### config.mk
export PLATFORM = ihp-sg13g2
export DESIGN_NAME = pipe_stage_skid_flat
export DESIGN_NICKNAME = d
export VERILOG_FILES = /design/src/rtl/pipe_stage_skid_if.sv /design/src/rtl/pipe_stage_skid.sv /design/src/flat_wrapper.sv
export SDC_FILE = /design/constraint.sdc
export NUM_CORES = 1
export LEC_CHECK = 0
export BUFFER_PORTS_ARGS = -buffer_cell sg13g2_buf_1
export CAP_MARGIN = 20
export CORE_ASPECT_RATIO = 1.25
export CORE_MARGIN = 25
export CORE_UTILIZATION = 45
export CTS_CLUSTER_DIAMETER = 200
export CTS_CLUSTER_SIZE = 8
export DETAILED_ROUTE_END_ITERATION = 8
export PLACE_DENSITY = 0.69
export SETUP_SLACK_MARGIN = 0.1
export SKIP_CTS_REPAIR_TIMING = 1
export SLEW_MARGIN = 25
export SYNTH_ARGS = -nofsm -noshare
export SYNTH_HDL_FRONTEND = slang
export SYNTH_SLANG_ARGS = --single-unit
export TNS_END_PERCENT = 5
### constraint.sdc
create_clock -name clk -period 13.4 [get_ports clk]
set_input_delay 4.02 -clock clk [delete_from_list [all_inputs] [get_ports clk]]
set_output_delay 4.02 -clock clk [all_outputs]
set_load 0.01 [all_outputs]
### src/rtl/pipe_stage_skid_if.sv
// Valid/ready beat carrying a control field and a payload field.
// A beat transfers on a clock edge where valid and ready are both 1; the master holds
// valid, ctrl and data stable while valid=1 and ready=0.
interface pipe_stage_skid_if #(
   parameter int CTRL_W = 2,
   parameter int DATA_W = 69
);
   logic              valid;
   logic              ready;
   logic [CTRL_W-1:0] ctrl;
   logic [DATA_W-1:0] data;

   modport master (output valid, output ctrl, output data, input ready);
   modport slave  (input valid, input ctrl, input data, output ready);
endinterface

### src/rtl/pipe_stage_skid.sv
// Elastic pipeline stage: main register plus one-entry skid, full-rate valid/ready,
// synchronous flush with bubble insertion and a saturating backpressure counter.
module pipe_stage_skid #(
   parameter int CTRL_W = 2,
   parameter int DATA_W = 69,
   parameter int CNT_W  = 16
) (
   input  logic               clk,
   input  logic               reset,
   input  logic               flush,
   pipe_stage_skid_if.slave   up,
   pipe_stage_skid_if.master  dn,
   output logic [CNT_W-1:0]   stall_cnt,
   output logic [1:0]         state_dbg
);

   typedef enum logic [1:0] {
      EMPTY = 2'd0,
      ONE   = 2'd1,
      FULL  = 2'd2
   } state_t;

   state_t            state_q, state_d;
   logic              main_valid_q, main_valid_d;
   logic [CTRL_W-1:0] main_ctrl_q, main_ctrl_d;
   logic [DATA_W-1:0] main_data_q, main_data_d;
   logic              skid_valid_q, skid_valid_d;
   logic [CTRL_W-1:0] skid_ctrl_q, skid_ctrl_d;
   logic [DATA_W-1:0] skid_data_q, skid_data_d;
   logic              in_ready_q, in_ready_d;
   logic [CNT_W-1:0]  stall_cnt_q, stall_cnt_d;

   logic accept;
   logic emit;

   assign accept = up.valid & in_ready_q;
   assign emit   = main_valid_q & dn.ready;

   always_comb begin
      state_d      = state_q;
      main_valid_d = main_valid_q;
      main_ctrl_d  = main_ctrl_q;
      main_data_d  = main_data_q;
      skid_valid_d = skid_valid_q;
      skid_ctrl_d  = skid_ctrl_q;
      skid_data_d  = skid_data_q;
      in_ready_d   = in_ready_q;
      stall_cnt_d  = stall_cnt_q;

      if (main_valid_q && !dn.ready && (stall_cnt_q != {CNT_W{1'b1}}))
         stall_cnt_d = stall_cnt_q + CNT_W'(1);

      // Flush wins over any transfer; payload registers deliberately keep their contents.
      if (flush) begin
         state_d      = EMPTY;
         main_valid_d = 1'b0;
         skid_valid_d = 1'b0;
         main_ctrl_d  = '0;
         skid_ctrl_d  = '0;
         in_ready_d   = 1'b1;
      end else begin
         case (state_q)
            EMPTY: begin
               if (accept) begin
                  main_valid_d = 1'b1;
                  main_ctrl_d  = up.ctrl;
                  main_data_d  = up.data;
                  state_d      = ONE;
               end
            end
            ONE: begin
               if (accept && emit) begin
                  main_ctrl_d = up.ctrl;
                  main_data_d = up.data;
               end else if (accept) begin
                  skid_valid_d = 1'b1;
                  skid_ctrl_d  = up.ctrl;
                  skid_data_d  = up.data;
                  in_ready_d   = 1'b0;
                  state_d      = FULL;
               end else if (emit) begin
                  main_valid_d = 1'b0;
                  state_d      = EMPTY;
               end
            end
            FULL: begin
               if (emit && skid_valid_q) begin
                  main_ctrl_d  = skid_ctrl_q;
                  main_data_d  = skid_data_q;
                  skid_valid_d = 1'b0;
                  in_ready_d   = 1'b1;
                  state_d      = ONE;
               end
            end
            default: begin
               state_d      = EMPTY;
               main_valid_d = 1'b0;
               skid_valid_d = 1'b0;
               in_ready_d   = 1'b1;
            end
         endcase
      end
   end

   always_ff @(posedge clk or posedge reset) begin
      if (reset) begin
         state_q      <= EMPTY;
         main_valid_q <= 1'b0;
         main_ctrl_q  <= '0;
         main_data_q  <= '0;
         skid_valid_q <= 1'b0;
         skid_ctrl_q  <= '0;
         skid_data_q  <= '0;
         in_ready_q   <= 1'b1;
         stall_cnt_q  <= '0;
      end else begin
         state_q      <= state_d;
         main_valid_q <= main_valid_d;
         main_ctrl_q  <= main_ctrl_d;
         main_data_q  <= main_data_d;
         skid_valid_q <= skid_valid_d;
         skid_ctrl_q  <= skid_ctrl_d;
         skid_data_q  <= skid_data_d;
         in_ready_q   <= in_ready_d;
         stall_cnt_q  <= stall_cnt_d;
      end
   end

   // Ctrl is masked so a bubble can never assert a write enable downstream.
   assign up.ready  = in_ready_q;
   assign dn.valid  = main_valid_q;
   assign dn.ctrl   = main_valid_q ? main_ctrl_q : '0;
   assign dn.data   = main_data_q;
   assign stall_cnt = stall_cnt_q;
   assign state_dbg = state_q;

endmodule

### src/flat_wrapper.sv
// flat-port wrapper written by rule: the top's interface ports become plain ports
module pipe_stage_skid_flat 
#(
   parameter int CTRL_W = 2,
   parameter int DATA_W = 69,
   parameter int CNT_W  = 16
)
  (clk, reset, flush, stall_cnt, state_dbg, up_valid, up_ctrl, up_data, up_ready, dn_valid, dn_ctrl, dn_data, dn_ready);
  pipe_stage_skid_if #(.CTRL_W(CTRL_W), .DATA_W(DATA_W)) up_i ();
  pipe_stage_skid_if #(.CTRL_W(CTRL_W), .DATA_W(DATA_W)) dn_i ();
  input  logic clk;
  input  logic reset;
  input  logic flush;
  output logic [CNT_W-1:0] stall_cnt;
  output logic [1:0] state_dbg;
  input wire logic [$bits(up_i.valid)-1:0] up_valid;
  input wire logic [$bits(up_i.ctrl)-1:0] up_ctrl;
  input wire logic [$bits(up_i.data)-1:0] up_data;
  output wire logic [$bits(up_i.ready)-1:0] up_ready;
  output wire logic [$bits(dn_i.valid)-1:0] dn_valid;
  output wire logic [$bits(dn_i.ctrl)-1:0] dn_ctrl;
  output wire logic [$bits(dn_i.data)-1:0] dn_data;
  input wire logic [$bits(dn_i.ready)-1:0] dn_ready;
  assign up_i.valid = up_valid;
  assign up_i.ctrl = up_ctrl;
  assign up_i.data = up_data;
  assign up_ready = up_i.ready;
  assign dn_valid = dn_i.valid;
  assign dn_ctrl = dn_i.ctrl;
  assign dn_data = dn_i.data;
  assign dn_i.ready = dn_ready;
  pipe_stage_skid #(.CTRL_W(CTRL_W), .DATA_W(DATA_W), .CNT_W(CNT_W)) u_core (.clk(clk), .reset(reset), .flush(flush), .up(up_i), .dn(dn_i), .stall_cnt(stall_cnt), .state_dbg(state_dbg));
endmodule
==> summary.txt, run 1 <==
Floorplanning
  – Die height: 243 um
  – Initial core utilization: 46.2%
  – Die area: 0.0497 mm2
  – I/O pins: 167
  – Core area: 0.0290 mm2
  – Die Wd: 204 um
  – Well Taps: 0
  – Row cnt: 50

Final layout
  – Final non-filler cell area: between 0.015 and 0.02 mm2
  – Layout net count: between 800 and 900
  – Share of layout cells above drive strength 1: 8.59%
  – ANT cells: 0
  – Syn-to-layout area delta: 19.5%
  – Non-filler instance count after layout: 757

Pwr
  – Maximum vdd drop: about 1200 uV
  – PD cells: 106 mW/mm2
  – Net Switching: 315 uW
  – Clock power share: 30.4%
  – P_leak: 935 nW
  – Int Power: around 1.4 mW
  – Seq pwr share: 56.1%
  – Combinational power share: 13.6%
  – Sw Share: 18.6%

GRT
  – Largest net degree at the start of global routing: 17
  – Metal4 usage: 0%
  – Initial antenna violation count: 0
  – Metal2 Usage GRT: 17.4%
  – First-pass GRT wire length: 39200 um
  – Metal3 Use GR: 11.3%
  – GRT Residual Overflow: 0
  – Top Usage Layer GRT: Metal2
  – Gr usage total: approximately 7.0%
  – Vias in the first global route: 5358

Clock tree
  – Largest buffer count on any clock path: 3
  – Later-pin clock latency in the skew report: about 0.37 ns
  – TritonCTS clock tree: done
  – H-tree lvl count: 5
  – Inserted Clock Buffers: 49
  – Clock Pin Slew Worst Setup and Hold Paths: 0.03 ns
  – Clk sink count: 163
  – Root buf cell: buf_8

Job
  – Max_cap viols: 0

Setup path
  – Crit path max-delay family: buffers and inverters
  – CP Class: in2reg
  – CP max stage delay: 0.31 ns
  – CP required: 13.65 ns
  – Crit Path Max Fanout: 8
  – CP Data Arrival Time: 5.62 ns
  – CP max-delay cell: nand4_1
  – CP Buf/Inv Count: 4
  – Setup crit end kind: flip-flop
  – Crit path cell chain: buf_1 > nand2_2 > nand4_1 > nor2_2 > buf_1 > buf_1 > buf_1 > mux2_1
  – R2R setup slack: approximately 11 ns
  – CP most frequent cell: buf_1
  – Startpoint Class: primary input

STA
  – Slew @ Worst Pin: 0.520 ns
  – Setup_tns: 0 ns
  – Max Freq: 186 MHz
  – Slew HR: 79.3%
  – Pins over their fanout limit: 1
  – Final clock period utilization by the worst path: 40.1%
  – Hold_ws: 0.292 ns
  – Hold Fails Final Rpt: 0
  – RSZ-0062 raised after global routing: no
  – Final Skew: approximately 0.0073 ns
  – Endpoints failing setup: 0
  – Pins Over Slew Limit: 0
  – Worst Setup Slack, final: 8.03 ns
  – Minimum clock period after layout: 5.37 ns

Status
  – Outcome: complete, but fails checks
  – Failing checks: fanout limit

Drt
  – DR WL Metal4: 357 um
  – Post-route ant nets: 0
  – Via density: 6.16
  – Metal2 wire length: 13500 um
  – Via count: 4664
  – # DRC: 0
  – Final wirelength: ~25000 um
  – DRT iter0 DRCs: 207
  – Metal3 wire length: 11600 um
  – DR WL/cell: roughly 34 um
  – DRT Pass-1 Iters: 4

Synth
  – Commonest register cell after synthesis: dfrbpq_1
  – Yosys warns: 1
  – Unique masters post-synth: 30
  – Post-synthesis sequential area ratio: 59.5%
  – Post-synthesis xor/xnor area fraction: 0.433%
  – Share of the synthesized area in the top cell type: 59.5%
  – Synth Instances: between 500 and 600
  – Mapped Area: 0.0134 mm2
  – Area leader, netlist: dfrbpq_1
  – Syn_nets: 589
  – Compound-cell area share of the yosys netlist: 1.57%
  – Most instantiated library cell after synthesis: mux2_1
  – Synth top cells by count: mux2_1, dfrbpq_1, a21oi_1
  – Syn Area/Cell: around 26 um2
  – Post-synthesis mux area share: about 30%
  – Register bit count reported by yosys: 163
  – Area share of and/or/nand/nor cells after synthesis: 4.79%
  – Synth area leaders: dfrbpq_1, mux2_1, mux2_2
  – Largest family of logic cells by synthesized area: multiplexers

Place
  – Setup WS pre-CTS: 7.60 ns
  – Placed Area: between 0.01 and 0.015 mm2
  – Port Buffers: 166
  – Cells after DPL: 705
  – Post-DP HPWL: 19800 um
  – Final GP Congestion: 0.543

Worst hold path
  – Hold crit path type: reg2reg
-- state kept, by name, indices dropped and copies added, names as in the netlist --
name	cells
u_core.skid_ctrl_q	2
u_core.up.ready	1
u_core.state_dbg	2
u_core.skid_data_q	69
u_core.dn.data	69
u_core.skid_valid_q	1
u_core.stall_cnt	16
u_core.dn.valid	1
u_core.main_ctrl_q	2
-- layer usage --
metal / share of wire, % / vias up
Metal1: - / 2460
Metal2: 53 / 2152
Metal3: 46 / 52
Metal4: 1.4 / 0
Metal5: 0 / -
-- power by group through the flow --
| stage | sequential [mW] | clock [mW] | combinational, mW |
|---|---|---|---|
| 5_1_grt | 0.967 | 0.545 | 0.255 |
| 2_1_floorplan | 0.962 | 0 | 0.141 |
| 4_1_cts | 0.954 | 0.521 | 0.236 |
| 6_report | 0.951 | 0.515 | 0.230 |
| 3_5_place_dp | 0.955 | 0 | 0.237 |
| 3_3_place_gp | 0.953 | 0 | 0.229 |
-- worst register-to-register path: cells and delay by family (launching register included) --
| family | cells | stage delay [ns] |
|---|---|---|
| buf+inv | 4 | 0.80 |
| flops | 1 | 0.19 |
| mux | 1 | 0.20 |
| simple gates | 3 | 0.63 |
-- per-stage QoR --
| stage | power, mW | util (%) |
|---|---|---|
| 6_report | 1.70 | 55.3 |
| 5_1_grt | 1.77 | 55.3 |
| 4_1_cts | 1.71 | 55.3 |
| 3_5_place_dp | 1.19 | 50.0 |
| 3_3_place_gp | 1.18 | 50.0 |
| 2_1_floorplan | 1.10 | - |
-- path summary, 6_finish.rpt --
kind                                      startpoint                     end  cells past startpoint
worst max-delay path                        dn_ready  u_core.skid_data_q[40]                      8
worst min-delay path            u_core.stall_cnt[12]    u_core.stall_cnt[12]                      1
worst max register to register       u_core.dn.valid  u_core.skid_data_q[40]                      8
worst min register to register  u_core.stall_cnt[12]    u_core.stall_cnt[12]                      1
max in group asynchronous                      reset  u_core.skid_data_q[46]                      6
min in group asynchronous                      reset      u_core.dn.data[62]                      2
-- cell families after synthesis --
family	Yosys count
xor gates and xnor gates	4
DFF	163
muxes	217
AOI/OAI and AO/OA	23
buffers and inverters	39
and+or+nand+nor	67
-- placed cells by master, fill, tap and decap left out, types with 2 or more instances in the layout --
master and n:
and3_1 5, and2_1 6, mux2_2 11, nor2b_1 10, buf_8 33, buf_16 16, nand3_1 7, a21oi_1 13
nand2b_1 4, nand4_1 8, and4_1 2, inv_1 9, mux2_1 206, xnor2_1 4, nand2_1 7, nor2_1 11
o21ai_1 9, dfrbpq_1 163, buf_1 224
-- area by class of cell --
| cell class | count | area (um2) |
|---|---|---|
| Fill cell | 1480 | 13000 |
| Timing Repair Buffer | 224 | 1630 |
| Sequential cell | 163 | 7990 |
| Clock inverter | 3 | 16.3 |
| Multi-Input combinational cell | 311 | 4870 |
| Inverter | 7 | 39.9 |
| Clock buffer | 49 | 1500 |
Power figures use the tool's default switching activity.
==> run 2: changes to the inputs <==
Settings changed: PLACE_DENSITY 0.69 to 0.72.
Clock period 13.4 ns to 4.7 ns, I/O delays scaled along.
==> summary.txt, run 2 (synthesized netlist as in run 1, its figures left out) <==
Floorplanning
  – Row cnt: 50
  – Well Taps: 0
  – Initial core utilization: a little under half
  – Die area: ~0.05 mm2
  – I/O pins: 167
  – Core area: 0.0290 mm2
  – Die height: between 200 and 250 um
  – Die Wd: 204 um

Setup path
  – CP Buf/Inv Count: 3
  – CP Data Arrival Time: ~3 ns
  – Crit Path Max Fanout: 8
  – CP required: 4.95 ns
  – CP max-delay cell: nor2_2
  – Reg2reg start: u_core.dn.valid
  – Crit path max-delay family: simple AND/OR/NAND/NOR gates
  – Startpoint Class: primary input
  – CP most frequent cell: buf_1
  – Crit path cell chain: buf_1 > nor2b_1 > nand4_1 > nor2_2 > buf_1 > buf_1 > mux2_2
  – CP Class: in2reg
  – CP max stage delay: around 0.32 ns
  – Critical Path Source: up_valid
  – Setup crit end kind: flip-flop

GRT
  – Metal2 Usage GRT: 17.8%
  – First-pass GRT wire length: between 30000 and 40000 um
  – Metal3 Use GR: 10.5%
  – GRT Residual Overflow: 0
  – Vias in the first global route: between 5000 and 6000
  – Top Usage Layer GRT: Metal2
  – Largest net degree at the start of global routing: 17
  – Initial antenna violation count: 0
  – Gr usage total: 6.88%
  – Metal4 usage: less than 1%

Clock tree
  – Later-pin clock latency in the skew report: 0.37 ns
  – TritonCTS clock tree: done
  – Largest buffer count on any clock path: 3
  – H-tree lvl count: 5
  – Clock Pin Slew Worst Setup and Hold Paths: 0.03 ns
  – Clk sink count: 163
  – Inserted Clock Buffers: 49
  – Root buf cell: buf_8

STA
  – Endpoints failing setup: 0
  – Final Skew: ~0.0057 ns
  – Hold Fails Final Rpt: 0
  – Max Freq: 359 MHz
  – Pins Over Slew Limit: 0
  – Final clock period utilization by the worst path: 59.3%
  – Setup_tns: 0 ns
  – Slew HR: between 80 and 90%
  – Pins over their fanout limit: 1
  – Slew @ Worst Pin: between 0.4 and 0.5 ns
  – Minimum clock period after layout: 2.79 ns
  – Worst Setup Slack, final: 1.91 ns
  – RSZ-0062 raised after global routing: no

Pwr
  – PD cells: 301 mW/mm2
  – Maximum vdd drop: 3170 uV
  – P_leak: 939 nW

Place
  – Setup WS pre-CTS: about 1.5 ns
  – Port Buffers: 166
  – Final GP Congestion: ~0.53
  – Post-DP HPWL: 19700 um
  – Placed Area: 0.0145 mm2

Drt
  – # DRC: 0
  – Via count: 4601
  – Final wirelength: 24900 um
  – Via density: 6.08
  – DRT Pass-1 Iters: 4
  – DR WL/cell: between 30 and 40 um
  – DRT iter0 DRCs: 222
  – Post-route ant nets: 0

Job
  – Max_cap viols: 0

Final layout
  – Syn-to-layout area delta: 19.5%
  – Commonest non-fill, non-tap cell in the layout: buf_1
  – Layout net count: around 830
  – ANT cells: 0
  – Final non-filler cell area: approximately 0.016 mm2
  – Most frequent cells in the layout: buf_1, mux2_1, dfrbpq_1
  – Share of layout cells above drive strength 1: 8.59%

Worst hold path
  – HP Start: u_core.stall_cnt[12]
  – Hold crit path type: reg2reg

Status
  – Outcome: complete, but fails checks
  – Failing checks: fanout limit
run 2: cell counts in the layout (fill, tap and decap cells not counted):
Identical to the previous run, type by type.
run 2: path summary, 6_finish.rpt:
check | depth (start not counted) | endpoint | slack, ns
max | 7 | u_core.skid_data_q[59] | 1.91
min in group asynchronous | 2 | u_core.dn.data[1] | 1.37
max in group asynchronous | 6 | u_core.dn.data[36] | 2.27
max reg2reg | 7 | u_core.skid_data_q[59] | 2.76
min reg2reg | 1 | u_core.stall_cnt[12] | 0.29
min | 1 | u_core.stall_cnt[12] | 0.29
run 2: final cells by class:
| class | instances | area (um2) |
|---|---|---|
| Inverter | 7 | 39.9 |
| Clock inverter | 3 | 16.3 |
| Fill cell | 1480 | 13000 |
| Sequential cell | 163 | 7990 |
| Clock buffer | 49 | 1500 |
| Timing Repair Buffer | 224 | 1630 |
| Multi-Input combinational cell | 311 | 4870 |
run 2: stage by stage:
step	std cells	hold slack [ns]	util (%)	power, mW
floorplan	513	0.294	-	3.14
global route	757	0.311	55.3	5.02
detailed placement	705	0.288	50.0	3.40
CTS	757	0.295	55.3	4.87
global placement	705	0.278	50.0	3.37
finish	757	0.294	55.3	4.82
run 2: power breakdown:
part	total (mW)	switching, mW	internal [mW]
sequential	2.71	0.171	2.54
clock	1.45	0.444	1.01
combinational	0.657	0.275	0.382
total	4.82	0.890	3.93
run 2: metal layers:
layer / wire, um / part of all wire [%] / vias up
Metal2: 14000 / 56 / 2114
Metal1: - / - / 2449
Metal3: 10800 / 43 / 38
Metal5: 0 / 0 / -
Metal4: 182 / 0.73 / 0
==> run 3: changes to the inputs <==
Clock period 4.7 ns to 2.4 ns, I/O delays scaled along.
==> summary.txt, run 3 (synthesized netlist as in run 1, its figures left out) <==
Setup path
  – R2R setup slack: roughly 0.9 ns
  – CP Data Arrival Time: 1.99 ns
  – Crit Path Max Fanout: 8
  – CP Class: in2reg
  – CP max-delay cell: nand4_1
  – CP required: 2.65 ns
  – Setup crit end kind: flip-flop
  – CP most frequent cell: buf_1
  – Crit path cell chain: buf_1 > nor2b_1 > nand4_1 > nor2_2 > buf_2 > buf_1 > mux2_1
  – Startpoint Class: primary input
  – CP max stage delay: 0.31 ns

GRT
  – GRT Residual Overflow: 0
  – Vias in the first global route: 5317
  – Initial antenna violation count: 0
  – First-pass GRT wire length: 38000 um
  – Gr usage total: 6.81%
  – Largest net degree at the start of global routing: 17

STA
  – Final clock period utilization by the worst path: 72.6%
  – Hold_ws: ~0.29 ns
  – Slew @ Worst Pin: about 0.4 ns
  – Final Skew: 0.00945 ns
  – Hold Fails Final Rpt: 0
  – Pins over their fanout limit: 1
  – Minimum clock period after layout: 1.74 ns
  – Max Freq: about 570 MHz
  – Worst Setup Slack, final: 0.659 ns
  – Slew HR: a little over four fifths
  – Setup_tns: 0 ns
  – Pins Over Slew Limit: 0
  – RSZ-0062 raised after global routing: no
  – Endpoints failing setup: 0

Floorplanning
  – I/O pins: 167
  – Die area: approximately 0.050 mm2
  – Die height: 243 um
  – Die Wd: between 200 and 250 um
  – Core area: 0.0290 mm2
  – Row cnt: 50
  – Initial core utilization: 46.2%
  – Well Taps: 0

Clock tree
  – H-tree lvl count: 5
  – Inserted Clock Buffers: 49
  – Clock Pin Slew Worst Setup and Hold Paths: about 0.02 ns
  – TritonCTS clock tree: done
  – Largest buffer count on any clock path: 3
  – Clk sink count: 163
  – Later-pin clock latency in the skew report: 0.38 ns
  – Root buf cell: buf_8

Final layout
  – Share of layout cells above drive strength 1: 9.90%
  – Most frequent cells in the layout: buf_1, mux2_1, dfrbpq_1
  – Final Core Density: between 50% and 60%
  – Number of fill cells: between 1000 and 1500
  – Commonest non-fill, non-tap cell in the layout: buf_1
  – FF/Latch Area: 0.00799 mm2
  – Syn-to-layout area delta: 20.3%
  – ANT cells: 0
  – Multi-input gate area: 0.00487 mm2
  – Layout net count: 843

Drt
  – DR WL Metal4: about 320 um
  – # DRC: 0
  – DR WL/cell: between 30 and 40 um
  – Final wirelength: 24900 um
  – Metal2 wire length: approximately 14000 um
  – Post-route ant nets: 0
  – Via density: around 6.2
  – Via count: 4727
  – Top sig layer: Metal4
  – DRT iter0 DRCs: 169
  – DRT Pass-1 Iters: 4
  – Metal3 wire length: between 10000 and 15000 um

Place
  – Final GP Congestion: 0.544
  – Port Buffers: 166
  – Setup WS pre-CTS: 0.294 ns
  – Post-DP HPWL: 19600 um

Pwr
  – P_leak: between 900 and 1000 nW
  – PD cells: 585 mW/mm2
  – Maximum vdd drop: between 6000 and 7000 uV

Worst hold path
  – Hold crit path type: reg2reg

Status
  – Failing checks: fanout limit
  – Outcome: complete, but fails checks

Job
  – Max_cap viols: 0
## run 3: changes by cell type in the layout (fill, tap and decap cells not counted)
cell and delta:
buf_1 +1, buf_2 +10, inv_4 +1, inv_1 -1
## run 3: metal layers
metal / track usage (%) / up-vias
Metal2: 17.3 / 2174
Metal5: 0 / -
Metal1: - / 2488
Metal3: 10.7 / 65
Metal4: 0 / 0
## run 3: power by group
part	total (mW)	switching, mW	internal [mW]
Combinational	1.28	0.524	0.753
Sequential	5.32	0.349	4.98
Clock	2.85	0.867	1.98
Total	9.45	1.74	7.71
## run 3: stage by stage
step                      total power [mW]  cell area (um2)  instances
after global routing                  9.84            16100        768
after global placement                6.60            14600        716
after floorplan                       6.12            13400        513
after CTS                             9.54            16100        768
after detailed placement              6.66            14600        716
final                                 9.45            16100        768
## run 3: cell type report
| type | count | area share (%) |
|---|---|---|
| inverters | 7 | 0.281 |
| flip-flops and latches | 163 | 49.5 |
| clock buffers | 49 | 9.32 |
| multi-input cells | 311 | 30.2 |
| repair buffers | 235 | 10.7 |
| clock inverters | 3 | 0.101 |
## run 3: worst max-delay path, delay by kind of cell
kind | cells | cell delay [ns]
buffers and inverters | 3 | 0.49
muxes | 1 | 0.22
and+or+nand+nor | 3 | 0.56
## run 3: worst paths after layout
check	endpoint	cells after the start	start
max in group asynchronous	u_core.dn.data[42]	5	reset
worst min-delay path	u_core.stall_cnt[12]	1	u_core.stall_cnt[12]
worst max-delay path	u_core.skid_data_q[3]	7	up_valid
min in group asynchronous	u_core.dn.data[4]	2	reset
worst max register to register	u_core.skid_data_q[3]	6	u_core.state_dbg[1]
worst min register to register	u_core.stall_cnt[12]	1	u_core.stall_cnt[12]
